**src/rtl/uo_change_logger_pkg.sv**
```systemverilog
// Shared types and frame constants for the uo_out change logger.
package uo_change_logger_pkg;

  typedef enum logic [1:0] {IDLE, START, DATA, STOP} tx_state_t;

  localparam int FRAME_BITS = 10;
  localparam int DATA_BITS  = 8;

endpackage

```
**src/rtl/uo_log_fifo.sv**
```systemverilog
// Small power-of-two FIFO with show-ahead read; push while full is accepted only alongside a pop.
module uo_log_fifo #(
  parameter int WIDTH = 8,
  parameter int DEPTH = 4
) (
  input  logic                     clk,
  input  logic                     rst_n,
  input  logic                     push,
  input  logic                     pop,
  input  logic [WIDTH-1:0]         wr_data,
  output logic [WIDTH-1:0]         rd_data,
  output logic                     full,
  output logic                     empty,
  output logic [$clog2(DEPTH):0]   count
);

  localparam int AW = $clog2(DEPTH);
  localparam int CW = AW + 1;

  logic [WIDTH-1:0] mem [DEPTH];
  logic [AW-1:0]    wr_ptr_q;
  logic [AW-1:0]    rd_ptr_q;
  logic [CW-1:0]    count_q;
  logic             do_push;
  logic             do_pop;

  assign empty   = (count_q == '0);
  assign full    = (count_q == CW'(DEPTH));
  assign count   = count_q;
  assign rd_data = mem[rd_ptr_q];
  assign do_pop  = pop && !empty;
  assign do_push = push && (!full || do_pop);

  // Pointers wrap naturally because DEPTH is a power of two
  always_ff @(posedge clk) begin
    if (!rst_n) begin
      wr_ptr_q <= '0;
      rd_ptr_q <= '0;
      count_q  <= '0;
    end else begin
      if (do_push) wr_ptr_q <= wr_ptr_q + 1'b1;
      if (do_pop)  rd_ptr_q <= rd_ptr_q + 1'b1;
      case ({do_push, do_pop})
        2'b10:   count_q <= count_q + 1'b1;
        2'b01:   count_q <= count_q - 1'b1;
        default: count_q <= count_q;
      endcase
    end
  end

  always_ff @(posedge clk) begin
    if (do_push) mem[wr_ptr_q] <= wr_data;
  end

endmodule

```
**src/rtl/uo_change_logger.sv**
```systemverilog
// Logs every change of an upstream uo_out byte into a FIFO and streams the
// logged bytes out as 8N1 UART frames; drops are flagged and counted.
module uo_change_logger
  import uo_change_logger_pkg::*;
#(
  parameter int CLKS_PER_BIT = 16,
  parameter int DEPTH        = 4
) (
  input  logic       clk,
  input  logic       rst_n,
  input  logic [7:0] uo_in,
  input  logic       capture_en,
  output logic       tx,
  output logic       busy,
  output logic       overflow,
  output logic [7:0] drop_count
);

  localparam int CW = $clog2(DEPTH) + 1;

  logic [7:0]    sample_q;
  logic [7:0]    last_q;
  logic          push;
  logic          push_ok;
  logic          drop;
  logic          pop;
  logic          full;
  logic          empty;
  logic [CW-1:0] count;
  logic [CW-1:0] occ_next;
  logic [7:0]    rd_data;
  tx_state_t     state_q;
  tx_state_t     state_d;
  logic [7:0]    baud_q;
  logic [3:0]    bit_q;
  logic [7:0]    shift_q;
  logic          baud_last;
  logic          busy_q;
  logic          overflow_q;
  logic [7:0]    drop_q;

  // Stage p0/p1: input sampling and change detection
  always_ff @(posedge clk) begin
    if (!rst_n) begin
      sample_q <= '0;
      last_q   <= '0;
    end else begin
      sample_q <= uo_in;
      last_q   <= sample_q;
    end
  end

  assign push    = capture_en && (sample_q != last_q);
  assign push_ok = push && (!full || pop);
  assign drop    = push && full && !pop;

  uo_log_fifo #(.WIDTH(8), .DEPTH(DEPTH)) u_fifo (
    .clk     (clk),
    .rst_n   (rst_n),
    .push    (push),
    .pop     (pop),
    .wr_data (sample_q),
    .rd_data (rd_data),
    .full    (full),
    .empty   (empty),
    .count   (count)
  );

  always_ff @(posedge clk) begin
    if (!rst_n) begin
      overflow_q <= 1'b0;
      drop_q     <= '0;
    end else if (drop) begin
      overflow_q <= 1'b1;
      if (drop_q != 8'hFF) drop_q <= drop_q + 1'b1;
    end
  end

  // Stage p2: serial transmitter
  assign baud_last = (baud_q == 8'(CLKS_PER_BIT - 1));

  always_ff @(posedge clk) begin
    if (!rst_n) state_q <= IDLE;
    else        state_q <= state_d;
  end

  always_comb begin
    state_d = state_q;
    case (state_q)
      IDLE:  if (!empty) state_d = START;
      START: if (baud_last) state_d = DATA;
      DATA:  if (baud_last && bit_q == 4'(DATA_BITS)) state_d = STOP;
      STOP:  if (baud_last && bit_q == 4'(FRAME_BITS - 1)) state_d = empty ? IDLE : START;
      default: state_d = IDLE;
    endcase
  end

  always_comb begin
    tx  = 1'b1;
    pop = 1'b0;
    case (state_q)
      IDLE:  pop = !empty;
      START: tx  = 1'b0;
      DATA:  tx  = shift_q[0];
      STOP:  pop = baud_last && !empty;
      default: tx = 1'b1;
    endcase
  end

  // bit_q indexes the frame: 0 = start, 1..8 = data, 9 = stop
  always_ff @(posedge clk) begin
    if (!rst_n) begin
      baud_q <= '0;
      bit_q  <= '0;
    end else if (pop || state_q == IDLE) begin
      baud_q <= '0;
      bit_q  <= '0;
    end else if (baud_last) begin
      baud_q <= '0;
      bit_q  <= bit_q + 1'b1;
    end else begin
      baud_q <= baud_q + 1'b1;
    end
  end

  always_ff @(posedge clk) begin
    if (pop)                                shift_q <= rd_data;
    else if (state_q == DATA && baud_last)  shift_q <= shift_q >> 1;
  end

  // busy is registered from next-cycle state and occupancy so it never glitches
  always_comb begin
    occ_next = count + CW'(push_ok) - CW'(pop);
  end

  always_ff @(posedge clk) begin
    if (!rst_n) busy_q <= 1'b0;
    else        busy_q <= (state_d != IDLE) || (occ_next != '0);
  end

  assign busy       = busy_q;
  assign overflow   = overflow_q;
  assign drop_count = drop_q;

endmodule

```
**config.mk**
```make
export PLATFORM = ihp-sg13g2
export DESIGN_NAME = uo_change_logger
export DESIGN_NICKNAME = d
export VERILOG_FILES = /design/src/rtl/uo_change_logger_pkg.sv /design/src/rtl/uo_log_fifo.sv /design/src/rtl/uo_change_logger.sv
export SDC_FILE = /design/constraint.sdc
export NUM_CORES = 1
export LEC_CHECK = 0
export BUFFER_PORTS_ARGS = -buffer_cell sg13g2_buf_2
export CORE_MARGIN = 20
export CORE_UTILIZATION = 30
export CTS_CLUSTER_SIZE = 8
export DETAILED_ROUTE_END_ITERATION = 10
export GPL_TIMING_DRIVEN = 0
export MAX_ROUTING_LAYER = Metal4
export PLACE_DENSITY = 0.5
export SYNTH_ARGS = -nofsm -noshare
export SYNTH_HDL_FRONTEND = slang
export SYNTH_SLANG_ARGS = --single-unit
```
**constraint.sdc**
```tcl
create_clock -name clk -period 3.2 [get_ports clk]
set_clock_uncertainty 0.2 [all_clocks]
set_input_delay 0.64 -clock clk [delete_from_list [all_inputs] [get_ports clk]]
set_output_delay 0.64 -clock clk [all_outputs]
set_load 0.02 [all_outputs]
```
==> impl_metrics.py, run 1 <==
metrics = {
    "outcome": {
        "status": "complete, but fails checks",
        "failed_checks": "fanout limit",
    },
    "timing": {
        "fmax_ghz": 0.477,
        "worst_slew_pin_slew_ps": 546,
        "drv_fanout": 1,
        "rsz0062_at_grt": "false",
        "period_share_pct": 65.6,
        "slew_violations": 0,
        "setup_tns_ps": 0,
        "layout_min_cycle_time_ps": 2100,
        "slew_headroom_pct": 78.2,
        "setup_viol": 0,
        "hold_violations": 0,
    },
    "global_route": {
        "grt_remaining_overflow": 0,
        "track_usage_pct": 6.06,
        "grt_pass1_wl_mm": 18.8,
        "grt_max_degree": 17,
        "grt_pass1_vias": 2896,
        "antenna_found_initial": 0,
    },
    "power_and_ir_drop": {
        "sw_frac_of_total_pct": 19.0,
        "p_clk_share_pct": 30.8,
        "switching_power_w": 0.000681,
        "p_comb_share_pct": 15.5,
        "seqPwrFrac_pct": 53.7,
        "vdd_ir_drop_max_mv": 4.20,
        "power_density_nw_per_um2": 390,
        "power_w": 0.00359,
        "internal-power_w": 0.00290,
        "p_leak_nw": 1000,
    },
    "drt": {
        "vias": 2682,
        "drt-initial-drc-count": 103,
        "detail-route-antenna-nets": 0,
        "routed_via_density": 5.50,
        "drt_pass1_iterations": 4,
        "post_drt_wl_per_cell_um": 24.5,
        "routed_wl_mm": 11.9,
        "drc": 0,
    },
    "logic_synthesis": {
        "syn_area_per_cell_um2": 21.6,
        "seq_area_frac_synth_pct": 57.9,
        "yosys.cell_types.count": 31,
        "netlist.area_leader.share_pct": 57.9,
        "ys_warn_count": 1,
        "post-synth-top-count-cell": "dfrbpq_1",
        "synth_top_flop_cell": "dfrbpq_1",
        "synth_area_leader_cell": "dfrbpq_1",
        "yosys-top-cells-area": "dfrbpq_1, mux2_1, mux4_1",
        "syn_inst": 348,
        "syn-cell-area_um2": 7530,
        "ys_seq_elements": 89,
        "synth_common_cells": "dfrbpq_1, mux2_1, nor2_1",
    },
    "clocking": {
        "holdBufCountCts": 0,
        "clock_path_buffers": 2,
        "cts_htree_levels": 4,
        "cts_tree": "done",
        "clock_latency_ps": 300,
        "root_buffer": "buf_8",
        "tritoncts.num_buffers": 17,
        "postCtsSetupBuffers": 0,
        "clk_pin_slew_ps": 30,
        "cts_num_sinks": 89,
        "cts_resized": 0,
    },
    "hold_path": {
        "min_path_cells": 2,
        "worstHoldStart": "overflow$_SDFFE_PN0P_",
        "hold_path_end": "overflow$_SDFFE_PN0P_",
        "hp-class": "flip-flop to flip-flop",
    },
    "floorplan": {
        "die_area_um2": 39400,
        "io_pins": 22,
        "start_util_pct": 30.8,
        "die_w_um": 198,
        "coreArea_um2": 24500,
        "rows": 41,
        "tapCellCount": 0,
        "die_h_um": 198,
    },
    "setup_path": {
        "start_kind": "flip-flop",
        "criticalPathCategory": "flip-flop to flip-flop",
        "end_kind": "flip-flop",
        "path_max_fanout": 8,
        "ff2ff_path_depth": 8,
        "r2r_end": "u_fifo.mem[1][1]$_DFFE_PP_",
        "crit_arrival_ps": 2080,
        "regToRegSetupSlack_ps": 1100,
        "critPathRequiredTime_ps": 3180,
        "reg2reg_from": "baud_q[0]$_SDFF_PP0_",
    },
    "placed_design": {
        "dpl.hpwl_mm": 8.66,
        "post_dp_cell_area_um2": 8410,
        "numPortBuffers": 20,
        "gp_congestion": 0.596,
    },
    "final_layout": {
        "layout-drive-gt1-share_pct": 9.22,
        "antenna_cells": 0,
        "area_delta_synth_final_pct": 22.1,
        "postLayoutCoreUtil_pct": 37.6,
        "finish.instance_area_um2": 9200,
        "nets": 494,
    },
    "flow_run": {
        "maxCapViolations": 0,
    },
}
## kinds of logic (layout without fill, tap and decap cells)
family,after synthesis,count (layout),synth area share (%)
flops,89,89,57.9
other cells,1,89,0.0963
mux,62,62,17.1
simple gates,120,120,14.4
compound gates,25,25,3.44
xor+xnor,21,21,4.05
buf+inv,30,82,3.06
## routing by layer
metal / wire length (µm) / GRT usage [%] / part of all wire [%]
Metal5: 0 / - / 0
Metal4: 42 / 0 / 0.35
Metal3: 5370 / 7.13 / 45
Metal2: 6540 / 10.7 / 55
## per-stage QoR
step | hold slack [ps] | setup WS, ps | instances
2_1_floorplan | 64.9 | 1590 | 436
3_3_place_gp | 78.4 | 1320 | 456
3_5_place_dp | 78.0 | 1090 | 464
4_1_cts | 86.0 | 1080 | 488
5_1_grt | 109 | 983 | 488
6_report | 79.1 | 1100 | 488
## registers in the layout, indices dropped and copies added, names as in the netlist, named ones only
register and count:
drop_count 8, state_q 2, u_fifo.count 3, bit_q 4, last_q 8, sample_q 8, u_fifo.wr_ptr_q 2, u_fifo.mem 32
baud_q 8, shift_q 8, busy 1, u_fifo.rd_ptr_q 2, overflow 1
## power groups by stage
stage / registers [W] / clock network [W] / logic (W)
floorplan: 0.00191 / 0 / 0.000446
global placement: 0.00194 / 0 / 0.000544
detailed placement: 0.00194 / 0 / 0.000559
CTS: 0.00193 / 0.00113 / 0.000564
global route: 0.00195 / 0.00117 / 0.000613
finish: 0.00193 / 0.00111 / 0.000555
## layout by cell type, fill, tap and decap left out, drive strengths merged, types with 5 or more instances in the layout
| master | netlist | layout |
|---|---|---|
| a21oi | 12 | 12 |
| dfrbpq | 89 | 89 |
| mux4 | 8 | 8 |
| inv | 11 | 18 |
| buf | 19 | 64 |
| mux2 | 54 | 54 |
| nand3 | 14 | 14 |
| nand4 | 6 | 6 |
| nor3 | 9 | 9 |
| nand2 | 11 | 11 |
| tiehi | 1 | 89 |
| xor2 | 16 | 16 |
| nor4 | 8 | 8 |
| and2 | 24 | 24 |
| xnor2 | 5 | 5 |
| nor2 | 33 | 33 |
## critical path, stage by stage, from the launching register on
cell,delay [ps]
dfrbpq_1,240
and4_1,240
nand4_1,340
a221oi_1,210
buf_2,150
nand3_1,90
buf_4,100
buf_1,220
mux2_1,190
## worst max path at each step
stage          slack, ps                    endpoint  cells after the start              startpoint
2_1_floorplan       1590  drop_count[5]$_SDFFE_PN0P_                      5              capture_en
4_1_cts             1080  u_fifo.mem[1][1]$_DFFE_PP_                      8  sample_q[6]$_SDFF_PN0_
3_3_place_gp        1320      sample_q[2]$_SDFF_PN0_                      4                   rst_n
5_1_grt              980  u_fifo.mem[1][5]$_DFFE_PP_                      8    baud_q[0]$_SDFF_PP0_
3_5_place_dp        1090                   flip-flop                      6                   rst_n
6_report            1100  u_fifo.mem[1][1]$_DFFE_PP_                      8    baud_q[0]$_SDFF_PP0_
## area by class of cell
type | instances | area (µm²)
tie cells | 89 | 646
multi-input cells | 228 | 2940
flip-flops and latches | 89 | 4360
clock inverters | 7 | 38.1
plain buffers | 19 | 171
fillers | 1523 | 15300
repair buffers | 28 | 240
inverters | 11 | 59.9
clock buffers | 17 | 749
(Power assumes the default switching activity.)
==> run 2, diff against run 1 <==
--- a/config.mk
+++ b/config.mk
@@ -12,7 +12,7 @@
 export DETAILED_ROUTE_END_ITERATION = 10
 export GPL_TIMING_DRIVEN = 0
 export MAX_ROUTING_LAYER = Metal4
-export PLACE_DENSITY = 0.5
+export PLACE_DENSITY = 0.52
 export SYNTH_ARGS = -nofsm -noshare
 export SYNTH_HDL_FRONTEND = slang
 export SYNTH_SLANG_ARGS = --single-unit
==> constraint.sdc (replaced) <==
create_clock -name clk -period 1.9 [get_ports clk]
set_clock_uncertainty 0.2 [all_clocks]
set_input_delay 0.38 -clock clk [delete_from_list [all_inputs] [get_ports clk]]
set_output_delay 0.38 -clock clk [all_outputs]
set_load 0.02 [all_outputs]
==> run 2 against run 1 <==
The run still ends with fanout limit unresolved. Critical path depth stayed put. Clock-buffer cell count did not move. Worst setup slack worse by 960 ps. Die area is the same. Global-route usage is 0.076 points lower. Register-to-register slack got worse by 960 ps. Non-clock buffer count up 9. Final area increased by 1.1%. Wire length decreased by 0.60%. Critical endpoint is now u_fifo.count[1]$_SDFFE_PN0P_. Largest cell class unchanged.
==> impl_metrics.py, run 2 (synthesis gave the netlist of run 1 again) <==
metrics = {
    "outcome": {
        "status": "complete, but fails checks",
        "failed_checks": "fanout limit",
    },
    "setup_path": {
        "criticalPathCategory": "flip-flop to flip-flop",
        "path_common_cell": "buf_1",
        "end_kind": "flip-flop",
        "crit_arrival_ps": 1740,
        "start_kind": "flip-flop",
        "cpLargestDelayFamily": "simple AND/OR/NAND/NOR gates",
        "cp_cell_sequence": "or4_1, buf_1, nor4_2, nor2_1, buf_2, buf_1, a22oi_1, and3_1",
        "cp_slowest_stage_delay_ps": 220,
        "worst_path_max_delay_cell": "dfrbpq_1",
        "cp_num_buf_inv": 3,
        "critPathRequiredTime_ps": 1880,
        "path_max_fanout": 8,
    },
    "power_and_ir_drop": {
        "p_leak_nw": 997,
        "vdd_ir_drop_max_mv": 7.32,
        "power_w": 0.00604,
        "power_density_nw_per_um2": 650,
    },
    "floorplan": {
        "die_w_um": 198,
        "coreArea_um2": 24500,
        "io_pins": 22,
        "rows": 41,
        "die_area_um2": 39400,
        "die_h_um": 198,
        "start_util_pct": 30.8,
        "tapCellCount": 0,
    },
    "timing": {
        "period_share_pct": 92.7,
        "fin_ws_ps": 139,
        "whs_ps": 34.6,
        "fmax_ghz": 0.568,
        "worst_slew_pin_slew_ps": 554,
        "setup_viol": 0,
        "layout_min_cycle_time_ps": 1760,
        "rsz0062_at_grt": "false",
        "slew_violations": 0,
        "hold_violations": 0,
        "drv_fanout": 1,
        "slew_headroom_pct": 77.9,
    },
    "clocking": {
        "clk_pin_slew_ps": 30,
        "cts_htree_levels": 4,
        "cts_tree": "done",
        "tritoncts.num_buffers": 17,
        "clock_latency_ps": 300,
        "cts_num_sinks": 89,
        "clock_path_buffers": 2,
        "root_buffer": "buf_8",
    },
    "placed_design": {
        "gp_congestion": 0.590,
        "dpl.hpwl_mm": 8.60,
        "numPortBuffers": 20,
        "dp_cells": 464,
        "place_ws_ps": -171,
    },
    "drt": {
        "drt-initial-drc-count": 83,
        "drc": 0,
        "detail-route-antenna-nets": 0,
        "drt_pass1_iterations": 4,
        "routed_wl_mm": 11.9,
        "routed_via_density": 5.30,
        "vias": 2633,
        "post_drt_wl_per_cell_um": 23.9,
    },
    "final_layout": {
        "area_delta_synth_final_pct": 23.4,
        "layout-drive-gt1-share_pct": 10.1,
        "postLayoutCoreUtil_pct": 38.0,
        "final-instance-count-excl-fill": 497,
        "max_flop_register": "u_fifo.mem",
        "largest_reg_flops": 32,
        "antenna_cells": 0,
        "final_cell_mix": "dfrbpq_1, tiehi, mux2_1, nor2_1, buf_1",
        "nets": 503,
    },
    "hold_path": {
        "hp-class": "input port to flip-flop",
    },
    "global_route": {
        "grt_max_degree": 17,
        "track_usage_pct": 5.98,
        "grt_pass1_vias": 2866,
        "antenna_found_initial": 0,
        "grt_pass1_wl_mm": 18.7,
        "grt_remaining_overflow": 0,
    },
    "flow_run": {
        "maxCapViolations": 0,
    },
}
run 2: area by class of cell:
| cell class | instances | area (µm²) |
|---|---|---|
| buffer | 19 | 171 |
| clock buffer | 17 | 749 |
| clock inverter | 7 | 38.1 |
| fill | 1512 | 15200 |
| inverter | 11 | 59.9 |
| multi-input combinational | 228 | 2960 |
| sequential | 89 | 4360 |
| tie | 89 | 646 |
| timing repair buffer | 37 | 314 |
run 2: stage by stage:
stage,cell area (µm²),setup TNS [ps]
after CTS,9230,0
after detailed placement,8410,-1260
after global placement,8350,0
final,9300,0
after global routing,9300,0
after floorplan,8170,0
run 2: repair_timing:
item | CTS | global route
hold buffers | 0 | 0
pin swaps | 1 | 1
cloned | 0 | 0
setup buffers | 2 | 7
endpoints found under the hold margin | 0 | 0
resized for setup | 2 | 3
endpoints found under the setup margin | 10 | 14
run 2: path summary, 6_finish.rpt:
| kind | endpoint | depth (start not counted) | startpoint | slack, ps |
|---|---|---|---|---|
| worst max-delay path | u_fifo.count[1]$_SDFFE_PN0P_ | 8 | baud_q[6]$_SDFF_PP0_ | 140 |
| worst min-delay path | sample_q[3]$_SDFF_PN0_ | 2 | uo_in[3] | 30 |
| worst max register to register | u_fifo.count[1]$_SDFFE_PN0P_ | 8 | baud_q[6]$_SDFF_PP0_ | 140 |
| worst min register to register | shift_q[5]$_DFFE_PP_ | 2 | shift_q[5]$_DFFE_PP_ | 90 |
run 2: layer usage:
metal   track usage (%)  up-vias  share of wire [%]  wire, µm
Metal4                0        0               0.47        56
Metal1                -     1498                  -         -
Metal2             10.8     1123                 57      6790
Metal5                -        -                  0         0
Metal3             6.88       12                 42      5030
run 2: power by group:
group / switching, W / total [W] / internal, W
registers: 0.000156 / 0.00325 / 0.00309
logic: 0.000405 / 0.000942 / 0.000537
clock network: 0.000585 / 0.00186 / 0.00127
==> run 3, diff against run 2 <==
--- a/config.mk
+++ b/config.mk
@@ -8,6 +8,7 @@
 export BUFFER_PORTS_ARGS = -buffer_cell sg13g2_buf_2
 export CORE_MARGIN = 20
 export CORE_UTILIZATION = 30
+export CTS_CLUSTER_DIAMETER = 200
 export CTS_CLUSTER_SIZE = 8
 export DETAILED_ROUTE_END_ITERATION = 10
 export GPL_TIMING_DRIVEN = 0
==> constraint.sdc (replaced) <==
create_clock -name clk -period 1.6 [get_ports clk]
set_clock_uncertainty 0.2 [all_clocks]
set_input_delay 0.32 -clock clk [delete_from_list [all_inputs] [get_ports clk]]
set_output_delay 0.32 -clock clk [all_outputs]
set_load 0.02 [all_outputs]
==> run 3 against run 2 <==
The run still ends with fanout limit unresolved. Total power is 24% higher. Die area did not move. Largest cell class unchanged. Worst setup slack lost 140 ps. Flip-flop and latch count unchanged. Final cell count grew 7.8%. Sequential power up 19%. Critical endpoint is now u_fifo.mem[1][0]$_DFFE_PP_.
==> impl_metrics.py, run 3 (synthesis gave the netlist of run 1 again) <==
metrics = {
    "final_layout": {
        "nets": 542,
        "max_flop_register": "u_fifo.mem",
        "largest_reg_flops": 32,
        "postLayoutCoreUtil_pct": 40.7,
        "antenna_cells": 0,
        "area_delta_synth_final_pct": 32.4,
        "layout.cells.most_common": "tiehi",
        "final_cell_mix": "tiehi, dfrbpq_1, mux2_1, buf_1, nor2_1",
        "layout-drive-gt1-share_pct": 16.4,
    },
    "drt": {
        "routed_via_density": 5.21,
        "vias": 2790,
        "routed_wl_mm": 12.4,
        "drt-initial-drc-count": 81,
        "drt_pass1_iterations": 4,
        "drc": 0,
        "detail-route-antenna-nets": 0,
        "post_drt_wl_per_cell_um": 23.2,
    },
    "timing": {
        "setup_viol": 0,
        "drv_fanout": 1,
        "whs_ps": 86.6,
        "slew_violations": 0,
        "layout_min_cycle_time_ps": 1600,
        "worst_slew_pin_slew_ps": 439,
        "setup_tns_ps": 0,
        "fmax_ghz": 0.626,
        "hold_violations": 0,
        "fin_ws_ps": 2.32,
        "period_share_pct": 99.9,
        "rsz0062_at_grt": "true",
        "slew_headroom_pct": 82.5,
    },
    "power_and_ir_drop": {
        "internal-power_w": 0.00608,
        "p_leak_nw": 969,
        "seqPwrFrac_pct": 51.4,
        "switching_power_w": 0.00142,
        "power_density_nw_per_um2": 753,
        "p_comb_share_pct": 19.2,
        "vdd_ir_drop_max_mv": 10.0,
        "p_clk_share_pct": 29.4,
        "sw_frac_of_total_pct": 18.9,
    },
    "setup_path": {
        "reg2reg_from": "baud_q[0]$_SDFF_PP0_",
        "criticalPathCategory": "flip-flop to flip-flop",
        "path_max_fanout": 6,
        "end_kind": "flip-flop",
        "r2r_end": "u_fifo.mem[1][0]$_DFFE_PP_",
        "start_kind": "flip-flop",
        "crit_arrival_ps": 1580,
        "ff2ff_path_depth": 9,
        "regToRegSetupSlack_ps": 2,
        "critPathRequiredTime_ps": 1580,
    },
    "floorplan": {
        "tapCellCount": 0,
        "start_util_pct": 30.8,
        "die_h_um": 198,
        "die_w_um": 198,
        "io_pins": 22,
        "coreArea_um2": 24500,
        "rows": 41,
        "die_area_um2": 39400,
    },
    "clocking": {
        "clk_pin_slew_ps": 30,
        "root_buffer": "buf_8",
        "cts_num_sinks": 89,
        "cts_tree": "done",
        "cts_htree_levels": 4,
        "clock_path_buffers": 2,
        "tritoncts.num_buffers": 17,
        "clock_latency_ps": 300,
    },
    "global_route": {
        "grt_pass1_wl_mm": 19.5,
        "grt_remaining_overflow": 0,
        "antenna_found_initial": 0,
        "track_usage_pct": 6.22,
        "grt_max_degree": 17,
        "grt_pass1_vias": 2968,
    },
    "placed_design": {
        "dpl.hpwl_mm": 8.60,
        "gp_congestion": 0.590,
        "numPortBuffers": 20,
        "place_ws_ps": -471,
    },
    "hold_path": {
        "hold_path_end": "shift_q[5]$_DFFE_PP_",
        "hp-class": "flip-flop to flip-flop",
        "min_path_cells": 2,
        "worstHoldStart": "shift_q[5]$_DFFE_PP_",
    },
    "flow_run": {
        "maxCapViolations": 0,
    },
    "outcome": {
        "status": "complete, but fails checks",
        "failed_checks": "fanout limit",
    },
}
[run 3: changes by cell type in the layout (fill, tap and decap cells not counted), sizes merged]
cell / change
buf: +31
dlygate4sd3: +8
[run 3: worst max path at each step]
| stage | start | endpoint | cells past startpoint |
|---|---|---|---|
| global placement | sample_q[6]$_SDFF_PN0_ | u_fifo.count[2]$_SDFFE_PN0P_ | 6 |
| CTS | baud_q[5]$_SDFF_PP0_ | shift_q[3]$_DFFE_PP_ | 6 |
| floorplan | baud_q[0]$_SDFF_PP0_ | u_fifo.mem[1][0]$_DFFE_PP_ | 7 |
| detailed placement | sample_q[6]$_SDFF_PN0_ | u_fifo.mem[1][1]$_DFFE_PP_ | 8 |
| global route | baud_q[0]$_SDFF_PP0_ | u_fifo.mem[1][0]$_DFFE_PP_ | 9 |
| finish | baud_q[0]$_SDFF_PP0_ | u_fifo.mem[1][0]$_DFFE_PP_ | 9 |
[run 3: timing repair]
action	4_1_cts	5_1_grt
gates cloned	0	0
hold buffers	8	0
pin swaps	9	17
endpoints found under the setup margin	63	66
setup buffers	31	15
hold endpoints to repair	8	0
resized for setup	27	26
[run 3: per-layer routing]
layer | global-route usage (%) | routed length, µm | vias up
Metal2 | 11.5 | 7160 | 1194
Metal4 | 0 | 92 | 0
Metal3 | 6.92 | 5160 | 19
Metal5 | - | 0 | -
Metal1 | - | - | 1577
[run 3: final cells by class]
cell class              instances  area (µm²)
clock buffers                  17         749
repair buffers                 79         875
tie cells                      89         646
clock inverters                 7        38.1
flip-flops and latches         89        4390
inverters                      11        59.9
multi-input cells             228        3040
fillers                      1468       14500
plain buffers                  16         183
[run 3: stage by stage]
step / instance area, µm² / total power (W) / cells
floorplan: 8170 / 0.00472 / 436
global placement: 8350 / 0.00496 / 456
detailed placement: 8410 / 0.00501 / 464
CTS: 9670 / 0.00730 / 524
global route: 9970 / 0.00781 / 536
finish: 9970 / 0.00750 / 536
[run 3: power groups by stage]
stage | Combinational (W) | Sequential [W] | Clock, W
floorplan | 0.000893 | 0.00383 | 0
global placement | 0.00109 | 0.00387 | 0
detailed placement | 0.00112 | 0.00389 | 0
CTS | 0.00118 | 0.00386 | 0.00227
global route | 0.00156 | 0.00390 | 0.00235
finish | 0.00144 | 0.00386 | 0.00221
[run 3: critical path, stage by stage (launching register included)]
cell      delay (ps)
dfrbpq_2         200
and4_2           190
nand4_1          110
buf_2            110
a221oi_1         130
buf_2            130
nand3_1           80
buf_4            100
buf_2             90
mux2_1           130
